--- src/rtl/reg_write_sequencer.sv ---
// Timed register-write sequencer: host commands are queued, then replayed as one-cycle bus strobes.
// Strobe appears two edges after a command enters an idle block; cmd_ready drops while the queue is full.

module rws_fifo #(
  parameter int W     = 8,
  parameter int DEPTH = 4
) (
  input  logic                   clk,
  input  logic                   rst,
  input  logic                   i_wr_vld,
  output logic                   o_wr_rdy,
  input  logic [W-1:0]           i_wr_dat,
  input  logic                   i_rd_rdy,
  output logic                   o_rd_vld,
  output logic [W-1:0]           o_rd_dat,
  output logic [$clog2(DEPTH):0] o_level
);
  localparam int AW = $clog2(DEPTH);
  localparam int LW = AW + 1;

  logic [W-1:0]  r_mem [DEPTH];
  logic [AW-1:0] r_wr_ptr;
  logic [AW-1:0] r_rd_ptr;
  logic [LW-1:0] r_level;
  logic          w_push;
  logic          w_pop;

  // Full blocks a push even when a pop happens on the same edge.
  assign o_wr_rdy = (r_level != LW'(DEPTH));
  assign o_rd_vld = (r_level != '0);
  assign o_rd_dat = r_mem[r_rd_ptr];
  assign o_level  = r_level;
  assign w_push   = i_wr_vld && o_wr_rdy;
  assign w_pop    = i_rd_rdy && o_rd_vld;

  always_ff @(posedge clk) begin
    if (w_push) begin
      r_mem[r_wr_ptr] <= i_wr_dat;
    end
  end

  always_ff @(posedge clk) begin
    if (rst) begin
      r_wr_ptr <= '0;
      r_rd_ptr <= '0;
      r_level  <= '0;
    end else begin
      if (w_push) begin
        r_wr_ptr <= r_wr_ptr + AW'(1);
      end
      if (w_pop) begin
        r_rd_ptr <= r_rd_ptr + AW'(1);
      end
      case ({w_push, w_pop})
        2'b10:   r_level <= r_level + LW'(1);
        2'b01:   r_level <= r_level - LW'(1);
        default: r_level <= r_level;
      endcase
    end
  end
endmodule

module reg_write_sequencer #(
  parameter int DEPTH    = 4,
  parameter int TICK_DIV = 1000,
  parameter int DELAY_W  = 8
) (
  input  logic                   clk,
  input  logic                   rst,
  input  logic                   cmd_valid,
  output logic                   cmd_ready,
  input  logic [2:0]             cmd_addr,
  input  logic [4:0]             cmd_data,
  input  logic [DELAY_W-1:0]     cmd_delay,
  output logic                   write_strobe,
  output logic [2:0]             address,
  output logic [4:0]             data,
  output logic                   busy,
  output logic [$clog2(DEPTH):0] fifo_level
);
  localparam int PRE_W = (TICK_DIV > 1) ? $clog2(TICK_DIV) : 1;
  localparam logic [PRE_W-1:0] PRE_LAST = PRE_W'(TICK_DIV - 1);

  typedef struct packed {
    logic [2:0]         addr;
    logic [4:0]         data;
    logic [DELAY_W-1:0] delay;
  } cmd_t;

  typedef enum logic [1:0] {S_IDLE, S_WRITE, S_WAIT} state_t;

  state_t                  r_state;
  cmd_t                    w_wr_dat;
  cmd_t                    w_head;
  logic                    w_head_vld;
  logic                    w_rd_rdy;
  logic                    w_pop;
  logic                    r_head_seen;
  logic [DELAY_W-1:0]      r_delay;
  logic [DELAY_W-1:0]      r_dcnt;
  logic [PRE_W-1:0]        r_pre;
  logic [$clog2(DEPTH):0]  w_level;

  assign w_wr_dat = {cmd_addr, cmd_data, cmd_delay};

  // A head entry is only taken once it has been visible for a full cycle,
  // which fixes the accept-to-strobe latency at two edges.
  assign w_rd_rdy = (r_state == S_IDLE) && r_head_seen;
  assign w_pop    = w_rd_rdy && w_head_vld;

  rws_fifo #(
    .W     ($bits(cmd_t)),
    .DEPTH (DEPTH)
  ) u_fifo (
    .clk      (clk),
    .rst      (rst),
    .i_wr_vld (cmd_valid),
    .o_wr_rdy (cmd_ready),
    .i_wr_dat (w_wr_dat),
    .i_rd_rdy (w_rd_rdy),
    .o_rd_vld (w_head_vld),
    .o_rd_dat (w_head),
    .o_level  (w_level)
  );

  assign fifo_level = w_level;
  assign busy       = (r_state != S_IDLE) || (w_level != '0);

  always_ff @(posedge clk) begin
    if (rst) begin
      r_state      <= S_IDLE;
      write_strobe <= 1'b0;
      address      <= '0;
      data         <= '0;
      r_delay      <= '0;
      r_dcnt       <= '0;
      r_pre        <= '0;
      r_head_seen  <= 1'b0;
    end else begin
      r_head_seen  <= w_head_vld;
      write_strobe <= 1'b0;
      case (r_state)
        S_IDLE: begin
          if (w_pop) begin
            address      <= w_head.addr;
            data         <= w_head.data;
            r_delay      <= w_head.delay;
            write_strobe <= 1'b1;
            r_state      <= S_WRITE;
          end
        end
        S_WRITE: begin
          if (r_delay == '0) begin
            r_state <= S_IDLE;
          end else begin
            r_dcnt  <= r_delay;
            r_pre   <= '0;
            r_state <= S_WAIT;
          end
        end
        S_WAIT: begin
          // Exit on the edge that completes the final tick: delay*TICK_DIV cycles in total.
          if (r_pre == PRE_LAST) begin
            r_pre  <= '0;
            r_dcnt <= r_dcnt - DELAY_W'(1);
            if (r_dcnt == DELAY_W'(1)) begin
              r_state <= S_IDLE;
            end
          end else begin
            r_pre <= r_pre + PRE_W'(1);
          end
        end
        default: r_state <= S_IDLE;
      endcase
    end
  end
endmodule

--- config.mk ---
export PLATFORM = asap7
export DESIGN_NAME = reg_write_sequencer
export DESIGN_NICKNAME = d
export VERILOG_FILES = /design/src/rtl/reg_write_sequencer.sv
export SDC_FILE = /design/constraint.sdc
export NUM_CORES = 1
export LEC_CHECK = 0
export ABC_AREA = 1
export BUFFER_PORTS_ARGS = -buffer_cell BUFx2_ASAP7_75t_R
export CAP_MARGIN = 20
export CORE_AREA = 1 1 12.4 12.6
export CORNER = BC
export CTS_CLUSTER_SIZE = 20
export DETAILED_ROUTE_END_ITERATION = 10
export DIE_AREA = 0 0 13.4 13.6
export MAX_ROUTING_LAYER = M5
export PLACE_DENSITY_LB_ADDON = 0.25
export SLEW_MARGIN = 5
export SYNTH_ARGS = -nofsm -noshare
export SYNTH_HDL_FRONTEND = slang
export SYNTH_SLANG_ARGS = --single-unit
--- constraint.sdc ---
# times in ps, capacitances in fF
create_clock -name clk -period 385 [get_ports clk]
set_clock_uncertainty 5 [all_clocks]
set_input_delay 38.5 -clock clk [delete_from_list [all_inputs] [get_ports clk]]
set_output_delay 38.5 -clock clk [all_outputs]
set_load 5 [all_outputs]
==> results of run 1 <==
## registers in the layout, indices dropped and copies added (netlist names)
| name | flops |
|---|---|
| write_strobe | 1 |
| u_fifo.r_mem | 64 |
| r_delay | 8 |
| r_state | 2 |
| r_dcnt | 8 |
| address | 3 |
| r_head_seen | 1 |
| u_fifo.r_rd_ptr | 2 |
| r_pre | 10 |
| u_fifo.o_level | 3 |
| u_fifo.r_wr_ptr | 2 |
| data | 5 |
## worst max path at each step
| stage | cells past startpoint | to | slack [ps] |
|---|---|---|---|
| 4_1_cts | 7 | r_pre[9] | 143 |
| 3_3_place_gp | 7 | r_pre[9] | 147 |
| 2_1_floorplan | 8 | u_fifo.r_mem[0][0] | 170 |
| 6_report | 7 | u_fifo.r_mem[0][13] | 140 |
| 3_5_place_dp | 7 | u_fifo.r_mem[0][13] | 144 |
| 5_1_grt | 7 | r_pre[9] | 133 |
## worst max-delay path, delay by kind of cell, from the launching register on
kind | cells | cell delay, ps
AOI/OAI and AO/OA | 1 | 18
buffers and inverters | 1 | 10
DFF | 1 | 56
and+or+nand+nor | 5 | 130
## cell families after synthesis
kind of cell	Yosys count	share of synthesized area
DFF	109	0.416
and+or+nand+nor	200	0.240
buffers and inverters	86	0.0665
AOI/OAI and AO/OA	211	0.269
xor gates and xnor gates	4	0.00839
## through the flow
step	utilization	instances	power [mW]	area (sq um)	hold WS, ps
after detailed placement	0.614	699	1.46	79.0	39.0
after global placement	0.614	699	1.45	79.0	38.8
after floorplan	-	610	1.39	76.5	37.1
final	0.637	730	1.69	81.9	9.56
after CTS	0.637	730	1.69	81.9	8.08
after global routing	0.637	730	1.74	81.9	7.45
## report_power, final
part / leakage (nW) / internal, mW / switching, mW
registers: 16.9 / 0.662 / 0.106
logic: 30.7 / 0.338 / 0.338
clock network: 1.40 / 0.104 / 0.137
total: 49.0 / 1.10 / 0.581
## cell type report
class                           instances  area (sq um)
Clock inverter                          2         0.175
Clock buffer                           13          1.57
Sequential cell                       109          31.8
Inverter                               56          2.51
Tap cell                               84          2.45
Multi-Input combinational cell        415          39.6
Fill cell                             698          46.7
Timing Repair Buffer                   51          3.76
## timing repair
item,4_1_cts,5_1_grt
hold endpoints to repair,52,0
setup buffers,0,0
setup endpoints to repair,0,0
hold buffers,16,0
## cell usage in the layout, fill, tap and decap left out
cell,synthesis,final
INVx1,53,53
OA21x2,61,61
DFFHQNx1,109,109
XOR2x2,4,4
AND4x1,2,2
BUFx4f,0,1
BUFx2,19,49
AO21x1,112,112
BUFx3,7,3
NOR2x2,2,2
AOI21x1,18,18
INVx2,2,2
OR2x2,1,1
NAND2x1,77,77
AND3x1,11,11
INVx3,1,2
OAI21x1,17,17
NOR2x1,75,75
BUFx12,0,2
AND2x2,20,20
AND2x4,1,1
AOI211x1,2,2
OR3x2,1,1
BUFx4,0,9
NAND2x2,4,4
INVx5,0,1
NAND3x1,6,6
AO22x1,1,1
## synth_stat cells, types with 4 or more instances
master	number
INVx1	53
BUFx6f	4
NAND2x2	4
OAI21x1	17
XOR2x2	4
AO21x1	112
BUFx2	19
DFFHQNx1	109
NAND3x1	6
AOI21x1	18
NOR2x1	75
AND2x2	20
NAND2x1	77
OA21x2	61
BUFx3	7
AND3x1	11
## metal layers
layer,vias to the layer above,part of all wire
M1,2046,-
M2,2643,0.42
M3,189,0.51
M4,36,0.050
M5,0,0.029
M6,0,0
M7,-,0
==> reports/metrics.csv, run 1 <==
stage,metric,value,unit
min_path,holdPathStages,3,
setup_path,worstPathMaxFanout,32,
routing,wl_m3,619,microns
clock_tree,path_clk_slew,22,ps
sta,final_hold_viol_count,0,
layout,layout-drive-gt1-share,0.252,
sta,post-route-period-util,0.636,
grt,grt_overflow,0,
setup_path,crit_slowest_cell,OR3x2,
sta,period_needed,245,ps
routing,drtPass1Iterations,4,
min_path,min-delay-path-class,input pin to flop,
synthesis,ys_types,25,
clock_tree,cts_tree,built,
setup_path,r2r_slack,140,ps
synthesis,synth_flop_cell,DFFHQNx1,
routing,drc,0,
synthesis,synth_largest_area_cell,DFFHQNx1,
clock_tree,max-clock-path-buffers,2,
routing,drtIter0Drc,60,
grt,grt_use_m3,0.185,
synthesis,async_flop_share,0,
floorplanning,fp.dieW,13.4,microns
synthesis,syn_area_per_cell,0.125,sq um
clock_tree,cts_sinks,109,
routing,wl_per_cell,1.68,microns
placement,post-place-ws,144,ps
grt,track_usage,0.115,
sta,slew_headroom,0.569,
grt,grtUsagem4,0.0165,
routing,avgViaCountPerCell,6.73,
sta,timing.final.ws_setup,140,ps
job,drv_cap,0,
grt,grt_pass1_wl,2090,microns
setup_path,worstPathRequired,421,ps
setup_path,r2r_start,u_fifo.o_level[0],
grt,busiest_layer,M2,
sta,clock.fmax,4090,MHz
sta,tightest_slew,138,ps
grt,grt_use_m2,0.197,
setup_path,slowest_delay,60,ps
clock_tree,numCtsBuffers,9,
setup_path,crit_path_cell_trace,"NAND2x2, INVx3, NAND2x2, NAND2x2, OR3x2, NAND2x1, OA21x2",
setup_path,end_kind,flop,
synthesis,ys_seq_elements,109,
sta,finalSetupViolCount,0,
floorplanning,start_util,0.595,
floorplanning,fp.dieArea,182,sq um
setup_path,rr_worst_depth,7,
grt,grt_max_degree,41,
synthesis,synthTopCellsByArea,"DFFHQNx1 42%, AO21x1 13%, NAND2x1 8.8%, NOR2x1 8.6%, OA21x2 8.1%",
power_and_ir_drop,p_per_area,20600,nW/um^2
synthesis,yosysSeqAreaShare,0.416,
sta,rsz0062_at_grt,false,
synthesis,synth_top_area_share,0.416,
power_and_ir_drop,max-vdd-ir-drop,5600,uV
placement,dp_hpwl,850,microns
clock_tree,cts_root_buf,BUFx4,
layout,layout.nets,661,
setup_path,start_kind,flop,
clock_tree,htree_num_levels,3,
routing,ant_nets,0,
routing,vias,4914,
synthesis,syn_area,76.5,sq um
placement,port_buffers,32,
floorplanning,core-area,129,sq um
synthesis,syn_nets,629,
synthesis,yosys_warnings,1,
routing,m2_length,509,microns
placement,gp_congestion,0.546,
synthesis,synthCells,610,
min_path,min_from,cmd_delay[7],
setup_path,critPathLaunch,u_fifo.o_level[0],
power_and_ir_drop,p_leak,49.0,nW
routing,m4_length,61,microns
status,status,finished clean,
sta,finalSetupTns,0,ps
clock_tree,clock_latency,50,ps
setup_path,crit_type,flop to flop,
floorplanning,rows,42,
floorplanning,die_h,13.6,microns
setup_path,crit_path_frequent_cell,NAND2x2,
floorplanning,num_io_pins,33,
setup_path,r2r-end,u_fifo.r_mem[0][13],
sta,finalMaxSlewViolations,0,
layout,antennaDiodeCount,0,
grt,grt_pass1_vias,4607,
clock_tree,post_cts_resized,0,
layout,areaGrowthSynthToFinish,7.03,%
routing,drt-total-wl,1230,microns
min_path,min_to,u_fifo.r_mem[2][7],
setup_path,crit_arrival,281,ps
Power figures use the tool's default switching activity.
==> inputs of run 2 (changes only) <==
--- a/config.mk
+++ b/config.mk
@@ -5,14 +5,14 @@
 export SDC_FILE = /design/constraint.sdc
 export NUM_CORES = 1
 export LEC_CHECK = 0
-export ABC_AREA = 1
+export ABC_AREA = 0
 export BUFFER_PORTS_ARGS = -buffer_cell BUFx2_ASAP7_75t_R
 export CAP_MARGIN = 20
-export CORE_AREA = 1 1 12.4 12.6
+export CORE_AREA = 1 1 12.7 12.9
 export CORNER = BC
 export CTS_CLUSTER_SIZE = 20
 export DETAILED_ROUTE_END_ITERATION = 10
-export DIE_AREA = 0 0 13.4 13.6
+export DIE_AREA = 0 0 13.7 13.9
 export MAX_ROUTING_LAYER = M5
 export PLACE_DENSITY_LB_ADDON = 0.25
 export SLEW_MARGIN = 5
==> constraint.sdc (replaced) <==
# times in ps, capacitances in fF
create_clock -name clk -period 222 [get_ports clk]
set_clock_uncertainty 5 [all_clocks]
set_input_delay 22.2 -clock clk [delete_from_list [all_inputs] [get_ports clk]]
set_output_delay 22.2 -clock clk [all_outputs]
set_load 5 [all_outputs]
==> run 2 against run 1 <==
First-iteration DRC count rose by 88%. Setup slack worse by 130 ps. Final cell count unchanged. Clock-buffer cell count fell by 2. Critical path type unchanged. Highest routed layer unchanged.
==> reports/metrics.csv, run 2 <==
stage,metric,value,unit,change
routing,vias,4971,,+1.2%
clock_tree,cts_tree,built,,
placement,gp_congestion,0.561,,+2.6%
layout,largest_reg_flops,64,,unchanged
setup_path,end_kind,flop,,
clock_tree,clock_latency,50,ps,about the same
routing,drtPass1Iterations,3,,-1
clock_tree,numCtsBuffers,9,,unchanged
min_path,min-delay-path-class,input pin to flop,,
synthesis,syn_area,73.4,sq um,-4.1%
setup_path,crit_type,flop to flop,,
routing,avgViaCountPerCell,6.81,,+1.2%
grt,grt_overflow,0,,unchanged
power_and_ir_drop,finalPower,2.16,mW,+28%
grt,track_usage,0.110,,-0.00539
status,status,finished clean,,
synthesis,yosysMostFrequentCell,DFFHQNx1,,
sta,clock.fmax,4790,MHz,+17%
routing,drc,0,,unchanged
grt,grt_pass1_wl,2140,microns,+2.7%
synthesis,synth_common_cells,"109 x DFFHQNx1, 86 x AO21x1, 77 x NOR2x1",,
synthesis,ys_types,28,,+12%
sta,finalSetupTns,0,ps,unchanged
clock_tree,path_clk_slew,26,ps,+4 ps
grt,grt_pass1_vias,4712,,+2.3%
placement,dp_hpwl,856,microns,+0.68%
layout,nFillCells,681,,-2.4%
sta,post-route-period-util,0.940,,+0.305
floorplanning,core-area,135,sq um,+5.3%
layout,layout-drive-gt1-share,0.301,,+0.0489
sta,tightest_slew,78.2,ps,-59.9 ps
floorplanning,die_h,13.9,microns,+2.2%
power_and_ir_drop,p_leak,51.0,nW,+4.1%
power_and_ir_drop,max-vdd-ir-drop,8380,uV,+50%
clock_tree,cts_sinks,109,,unchanged
layout,top_register,u_fifo.r_mem,,
synthesis,synthTopCellsByArea,"DFFHQNx1 43%, AO21x1 10%, NOR2x1 9.2%, OA211x2 4.6%, NAND2x1 4.5%",,
routing,wl_m3,652,microns,+5.3%
floorplanning,start_util,0.542,,-0.0529
placement,port_buffers,32,,unchanged
layout,layout.nets,658,,-0.45%
sta,final_hold_viol_count,0,,unchanged
routing,drtIter0Drc,113,,+88%
routing,m2_length,522,microns,+2.6%
setup_path,rr_worst_depth,5,,-2
setup_path,worstPathRequired,267,ps,-154 ps
synthesis,syn_nets,590,,-6.2%
sta,finalMaxSlewViolations,0,,unchanged
sta,slew_headroom,0.756,,+0.187
grt,grt_max_degree,33,,-20%
sta,period_needed,209,ps,-36.0 ps
routing,wl_per_cell,1.76,microns,+4.8%
clock_tree,htree_num_levels,3,,unchanged
layout,top_regs,"u_fifo.r_mem: 64 flops, r_pre: 10 flops",,
synthesis,synthCells,571,,-6.4%
floorplanning,num_io_pins,33,,unchanged
synthesis,synth_flop_cell,DFFHQNx1,,
synthesis,yosys_warnings,1,,unchanged
routing,drt-total-wl,1280,microns,+4.8%
min_path,holdPathStages,4,,+1
setup_path,crit_arrival,254,ps,-27 ps
sta,rsz0062_at_grt,false,,
floorplanning,rows,43,,+2.4%
synthesis,syn_area_per_cell,0.129,sq um,+2.5%
routing,highest_layer,M5,,
power_and_ir_drop,p_per_area,26100,nW/um^2,+27%
clock_tree,max-clock-path-buffers,2,,unchanged
synthesis,async_flop_share,0,,unchanged
synthesis,yosysSeqAreaShare,0.433,,+0.0176
layout,layout_common_cells,"109 x DFFHQNx1, 86 x AO21x1, 76 x NOR2x1",,
floorplanning,fp.dieW,13.7,microns,+2.2%
job,drv_cap,0,,unchanged
setup_path,worstPathMaxFanout,10,,-69%
synthesis,ys_seq_elements,109,,unchanged
floorplanning,fp.dieArea,190,sq um,+4.5%
synthesis,synth_top_area_share,0.433,,+0.0176
sta,finalSetupViolCount,0,,unchanged
routing,m4_length,74,microns,+21%
layout,areaGrowthSynthToFinish,12.8,%,
clock_tree,cts_root_buf,BUFx4,,
layout,layout_commonest_cell,DFFHQNx1,,
layout,antennaDiodeCount,0,,unchanged
setup_path,start_kind,flop,,
routing,ant_nets,0,,unchanged
synthesis,synth_largest_area_cell,DFFHQNx1,,
run 2: routing by layer:
layer | vias to the layer above | GRT usage
M6 | 0 | -
M2 | 2680 | 0.189
M1 | 2074 | -
M7 | - | -
M4 | 36 | 0.0172
M5 | 0 | 0.0248
M3 | 181 | 0.177
run 2: cell families (layout without fill, tap and decap cells):
kind of cell	after synthesis	in the layout	synth area share
xor gates and xnor gates	5	5	0.0109
buffers and inverters	90	163	0.0682
DFF	109	109	0.433
AOI/OAI and AO/OA	168	168	0.242
and+or+nand+nor	199	199	0.246
run 2: worst max-delay path: stages (launching register included):
cell and delay, ps:
DFFHQNx1 49, AND3x1 31, OR3x1 41, NOR2x2 28, OA211x2 36, OA21x2 17
run 2: final cells by class:
type	count	area, sq um	area share
flip-flops and latches	109	31.8	0.384
clock inverters	5	0.933	0.0113
multi-input cells	372	36.7	0.443
inverters	56	2.45	0.0296
repair buffers	91	7.35	0.0888
clock buffers	11	1.11	0.0134
well taps	86	2.51	0.0303
run 2: per-stage QoR:
step,hold slack [ps],std cells,util,setup slack (ps),cell area [sq um]
finish,3.94,730,0.611,13.3,82.8
global placement,33.0,680,0.578,4.81,78.2
CTS,3.66,730,0.611,2.83,82.7
global route,2.10,730,0.611,8.97,82.8
floorplan,20.8,571,-,7.15,73.4
detailed placement,34.0,680,0.578,1.94,78.2
run 2: where the power goes:
group / total, mW / leakage [nW] / internal, mW / switching (mW)
Clock: 0.398 / 1.22 / 0.134 / 0.264
Combinational: 0.576 / 32.6 / 0.324 / 0.252
Sequential: 1.19 / 17.2 / 1.05 / 0.138
Total: 2.16 / 51.0 / 1.51 / 0.654
run 2: timing repair:
item / CTS / global route
setup endpoints to repair: 0 / 8
gates resized for setup: 0 / 1
setup buffers: 0 / 0
endpoints found under the hold margin: 69 / 0
hold buffers: 34 / 0
run 2: path summary, 6_finish.rpt:
path | startpoint | endpoint | slack [ps]
setup / recovery | u_fifo.o_level[1] | r_delay[2] | 13
hold / removal | cmd_delay[5] | u_fifo.r_mem[2][5] | 4
setup reg to reg | u_fifo.o_level[1] | r_delay[2] | 13
hold reg to reg | r_dcnt[6] | r_dcnt[6] | 35
==> inputs of run 3 (changes only) <==
--- a/config.mk
+++ b/config.mk
@@ -8,11 +8,13 @@
 export ABC_AREA = 0
 export BUFFER_PORTS_ARGS = -buffer_cell BUFx2_ASAP7_75t_R
 export CAP_MARGIN = 20
-export CORE_AREA = 1 1 12.7 12.9
+export CELL_PAD_IN_SITES_DETAIL_PLACEMENT = 0
+export CELL_PAD_IN_SITES_GLOBAL_PLACEMENT = 1
+export CORE_AREA = 1 1 14.1 14.3
 export CORNER = BC
 export CTS_CLUSTER_SIZE = 20
 export DETAILED_ROUTE_END_ITERATION = 10
-export DIE_AREA = 0 0 13.7 13.9
+export DIE_AREA = 0 0 15.1 15.3
 export MAX_ROUTING_LAYER = M5
 export PLACE_DENSITY_LB_ADDON = 0.25
 export SLEW_MARGIN = 5
==> run 3 against run 2 <==
Total power grew 4.7%. Sequential cell count did not move. Via count is 2.1% lower. Sequential power about the same. Register-to-register slack worse by 4 ps. Die area up 21%. Utilization shrank 12 points.
==> reports/metrics.csv, run 3 (synthesized netlist as in run 2, its figures left out) <==
stage,metric,value,unit,change
routing,avgViaCountPerCell,6.60,,-3.0%
sta,slew_headroom,0.714,,-0.0413
job,drv_cap,0,,unchanged
setup_path,slowest_delay,51,ps,+2 ps
placement,port_buffers,32,,unchanged
setup_path,crit_arrival,256,ps,+2 ps
routing,wl_per_cell,1.77,microns,+0.59%
routing,drc,0,,unchanged
routing,ant_nets,0,,unchanged
sta,final_hold_viol_count,0,,unchanged
grt,grt_pass1_wl,2190,microns,+2.1%
routing,vias,4867,,-2.1%
grt,track_usage,0.0947,,-0.0149
power_and_ir_drop,finalPower,2.26,mW,+4.7%
layout,largest_reg_flops,64,,unchanged
floorplanning,start_util,0.433,,-0.109
sta,post-route-period-util,0.956,,+0.0160
power_and_ir_drop,p_leak,51.8,nW,+1.6%
floorplanning,num_io_pins,33,,unchanged
sta,finalSetupViolCount,0,,unchanged
sta,period_needed,212,ps,+3.56 ps
grt,grt_max_degree,34,,+3.0%
clock_tree,cts_sinks,109,,unchanged
power_and_ir_drop,max-vdd-ir-drop,5600,uV,-33%
grt,grt_pass1_vias,4678,,-0.72%
floorplanning,die_h,15.3,microns,+10%
setup_path,start_kind,flop,,
setup_path,crit_type,flop to flop,,
layout,layout_commonest_cell,DFFHQNx1,,
placement,gp_congestion,0.604,,+7.8%
layout,layout-drive-gt1-share,0.298,,-0.00327
sta,rsz0062_at_grt,false,,
clock_tree,numCtsBuffers,9,,unchanged
setup_path,crit_slowest_cell,DFFHQNx1,,
sta,finalMaxSlewViolations,0,,unchanged
layout,top_regs,"u_fifo.r_mem: 64 flops, r_pre: 10 flops",,
layout,layout_common_cells,"109 x DFFHQNx1, 86 x AO21x1, 76 x NOR2x1",,
setup_path,crit_path_cell_trace,"AND3x1, OR3x1, NOR2x2, OA211x2, OA21x2",,
grt,grt_overflow,0,,unchanged
sta,clock.fmax,4710,MHz,-1.7%
layout,antennaDiodeCount,0,,unchanged
clock_tree,cts_root_buf,BUFx4,,
placement,dp_hpwl,894,microns,+4.4%
layout,top_register,u_fifo.r_mem,,
clock_tree,htree_num_levels,3,,unchanged
floorplanning,fp.dieArea,231,sq um,+21%
floorplanning,fp.dieW,15.1,microns,+10%
routing,drtPass1Iterations,3,,unchanged
clock_tree,cts_tree,built,,
setup_path,end_kind,flop,,
power_and_ir_drop,p_per_area,27200,nW/um^2,+4.2%
status,status,finished clean,,
min_path,min-delay-path-class,input pin to flop,,
floorplanning,core-area,169,sq um,+25%
setup_path,worstPathRequired,266,ps,-2 ps
layout,areaGrowthSynthToFinish,13.4,%,
clock_tree,max-clock-path-buffers,2,,unchanged
setup_path,worstPathMaxFanout,10,,unchanged
floorplanning,rows,48,,+12%
clock_tree,path_clk_slew,23,ps,-3 ps
clock_tree,clock_latency,50,ps,about the same
clock_tree,cts_setup_buffers,0,,unchanged
sta,tightest_slew,91.4,ps,+13.2 ps
routing,drtIter0Drc,90,,-20%
routing,drt-total-wl,1300,microns,+1.6%
layout,layout.nets,656,,-0.30%
sta,finalSetupTns,0,ps,unchanged
==> run 3: where the power goes <==
group / switching (mW) / internal (mW)
registers: 0.143 / 1.05
logic: 0.245 / 0.323
clock network: 0.243 / 0.261
==> run 3: repair_timing <==
item	4_1_cts	5_1_grt
gates resized for setup	1	0
hold buffers	34	0
hold endpoints to repair	69	0
setup endpoints to repair	1	0
==> run 3: final timing paths <==
| check | start | endpoint | slack [ps] | depth (start not counted) |
|---|---|---|---|---|
| hold / removal | cmd_addr[0] | u_fifo.r_mem[1][13] | 6 | 4 |
| setup reg to reg | u_fifo.o_level[0] | data[2] | 10 | 5 |
| setup / recovery | u_fifo.o_level[0] | data[2] | 10 | 5 |
| hold reg to reg | r_dcnt[6] | r_dcnt[6] | 34 | 1 |
==> run 3: area by class of cell <==
class	instances	area (sq um)
Fill cell	846	86.1
Multi-Input combinational cell	372	36.7
Sequential cell	109	31.8
Timing Repair Buffer	89	7.29
Tap cell	96	2.80
Inverter	56	2.45
Clock buffer	14	2.17
Clock inverter	1	0.0729
==> run 3: per-stage QoR <==
| step | hold slack (ps) | util | setup slack, ps | area, sq um | instances |
|---|---|---|---|---|---|
| floorplan | 20.8 | - | 7.15 | 73.4 | 571 |
| global placement | 32.6 | 0.463 | 1.52 | 78.4 | 688 |
| detailed placement | 32.8 | 0.463 | -0.785 | 78.4 | 688 |
| CTS | 3.50 | 0.491 | 11.3 | 83.2 | 737 |
| global route | 2.29 | 0.491 | 4.29 | 83.2 | 737 |
| finish | 5.50 | 0.491 | 9.70 | 83.2 | 737 |
==> run 3: routing by layer <==
layer / routed length (microns) / share of wire / GRT usage / vias up
M1: - / - / - / 2069
M2: 586 / 0.45 / 0.172 / 2620
M3: 622 / 0.48 / 0.143 / 140
M4: 56 / 0.043 / 0.0173 / 38
M5: 38 / 0.029 / 0.0220 / 0
M6: 0 / 0 / - / 0
M7: 0 / 0 / - / -
==> run 3: worst max-delay path, delay by kind of cell (launching register included) <==
family / cells / cell delay, ps
AOI/OAI and AO/OA: 2 / 53
DFF: 1 / 51
and+or+nand+nor: 3 / 98
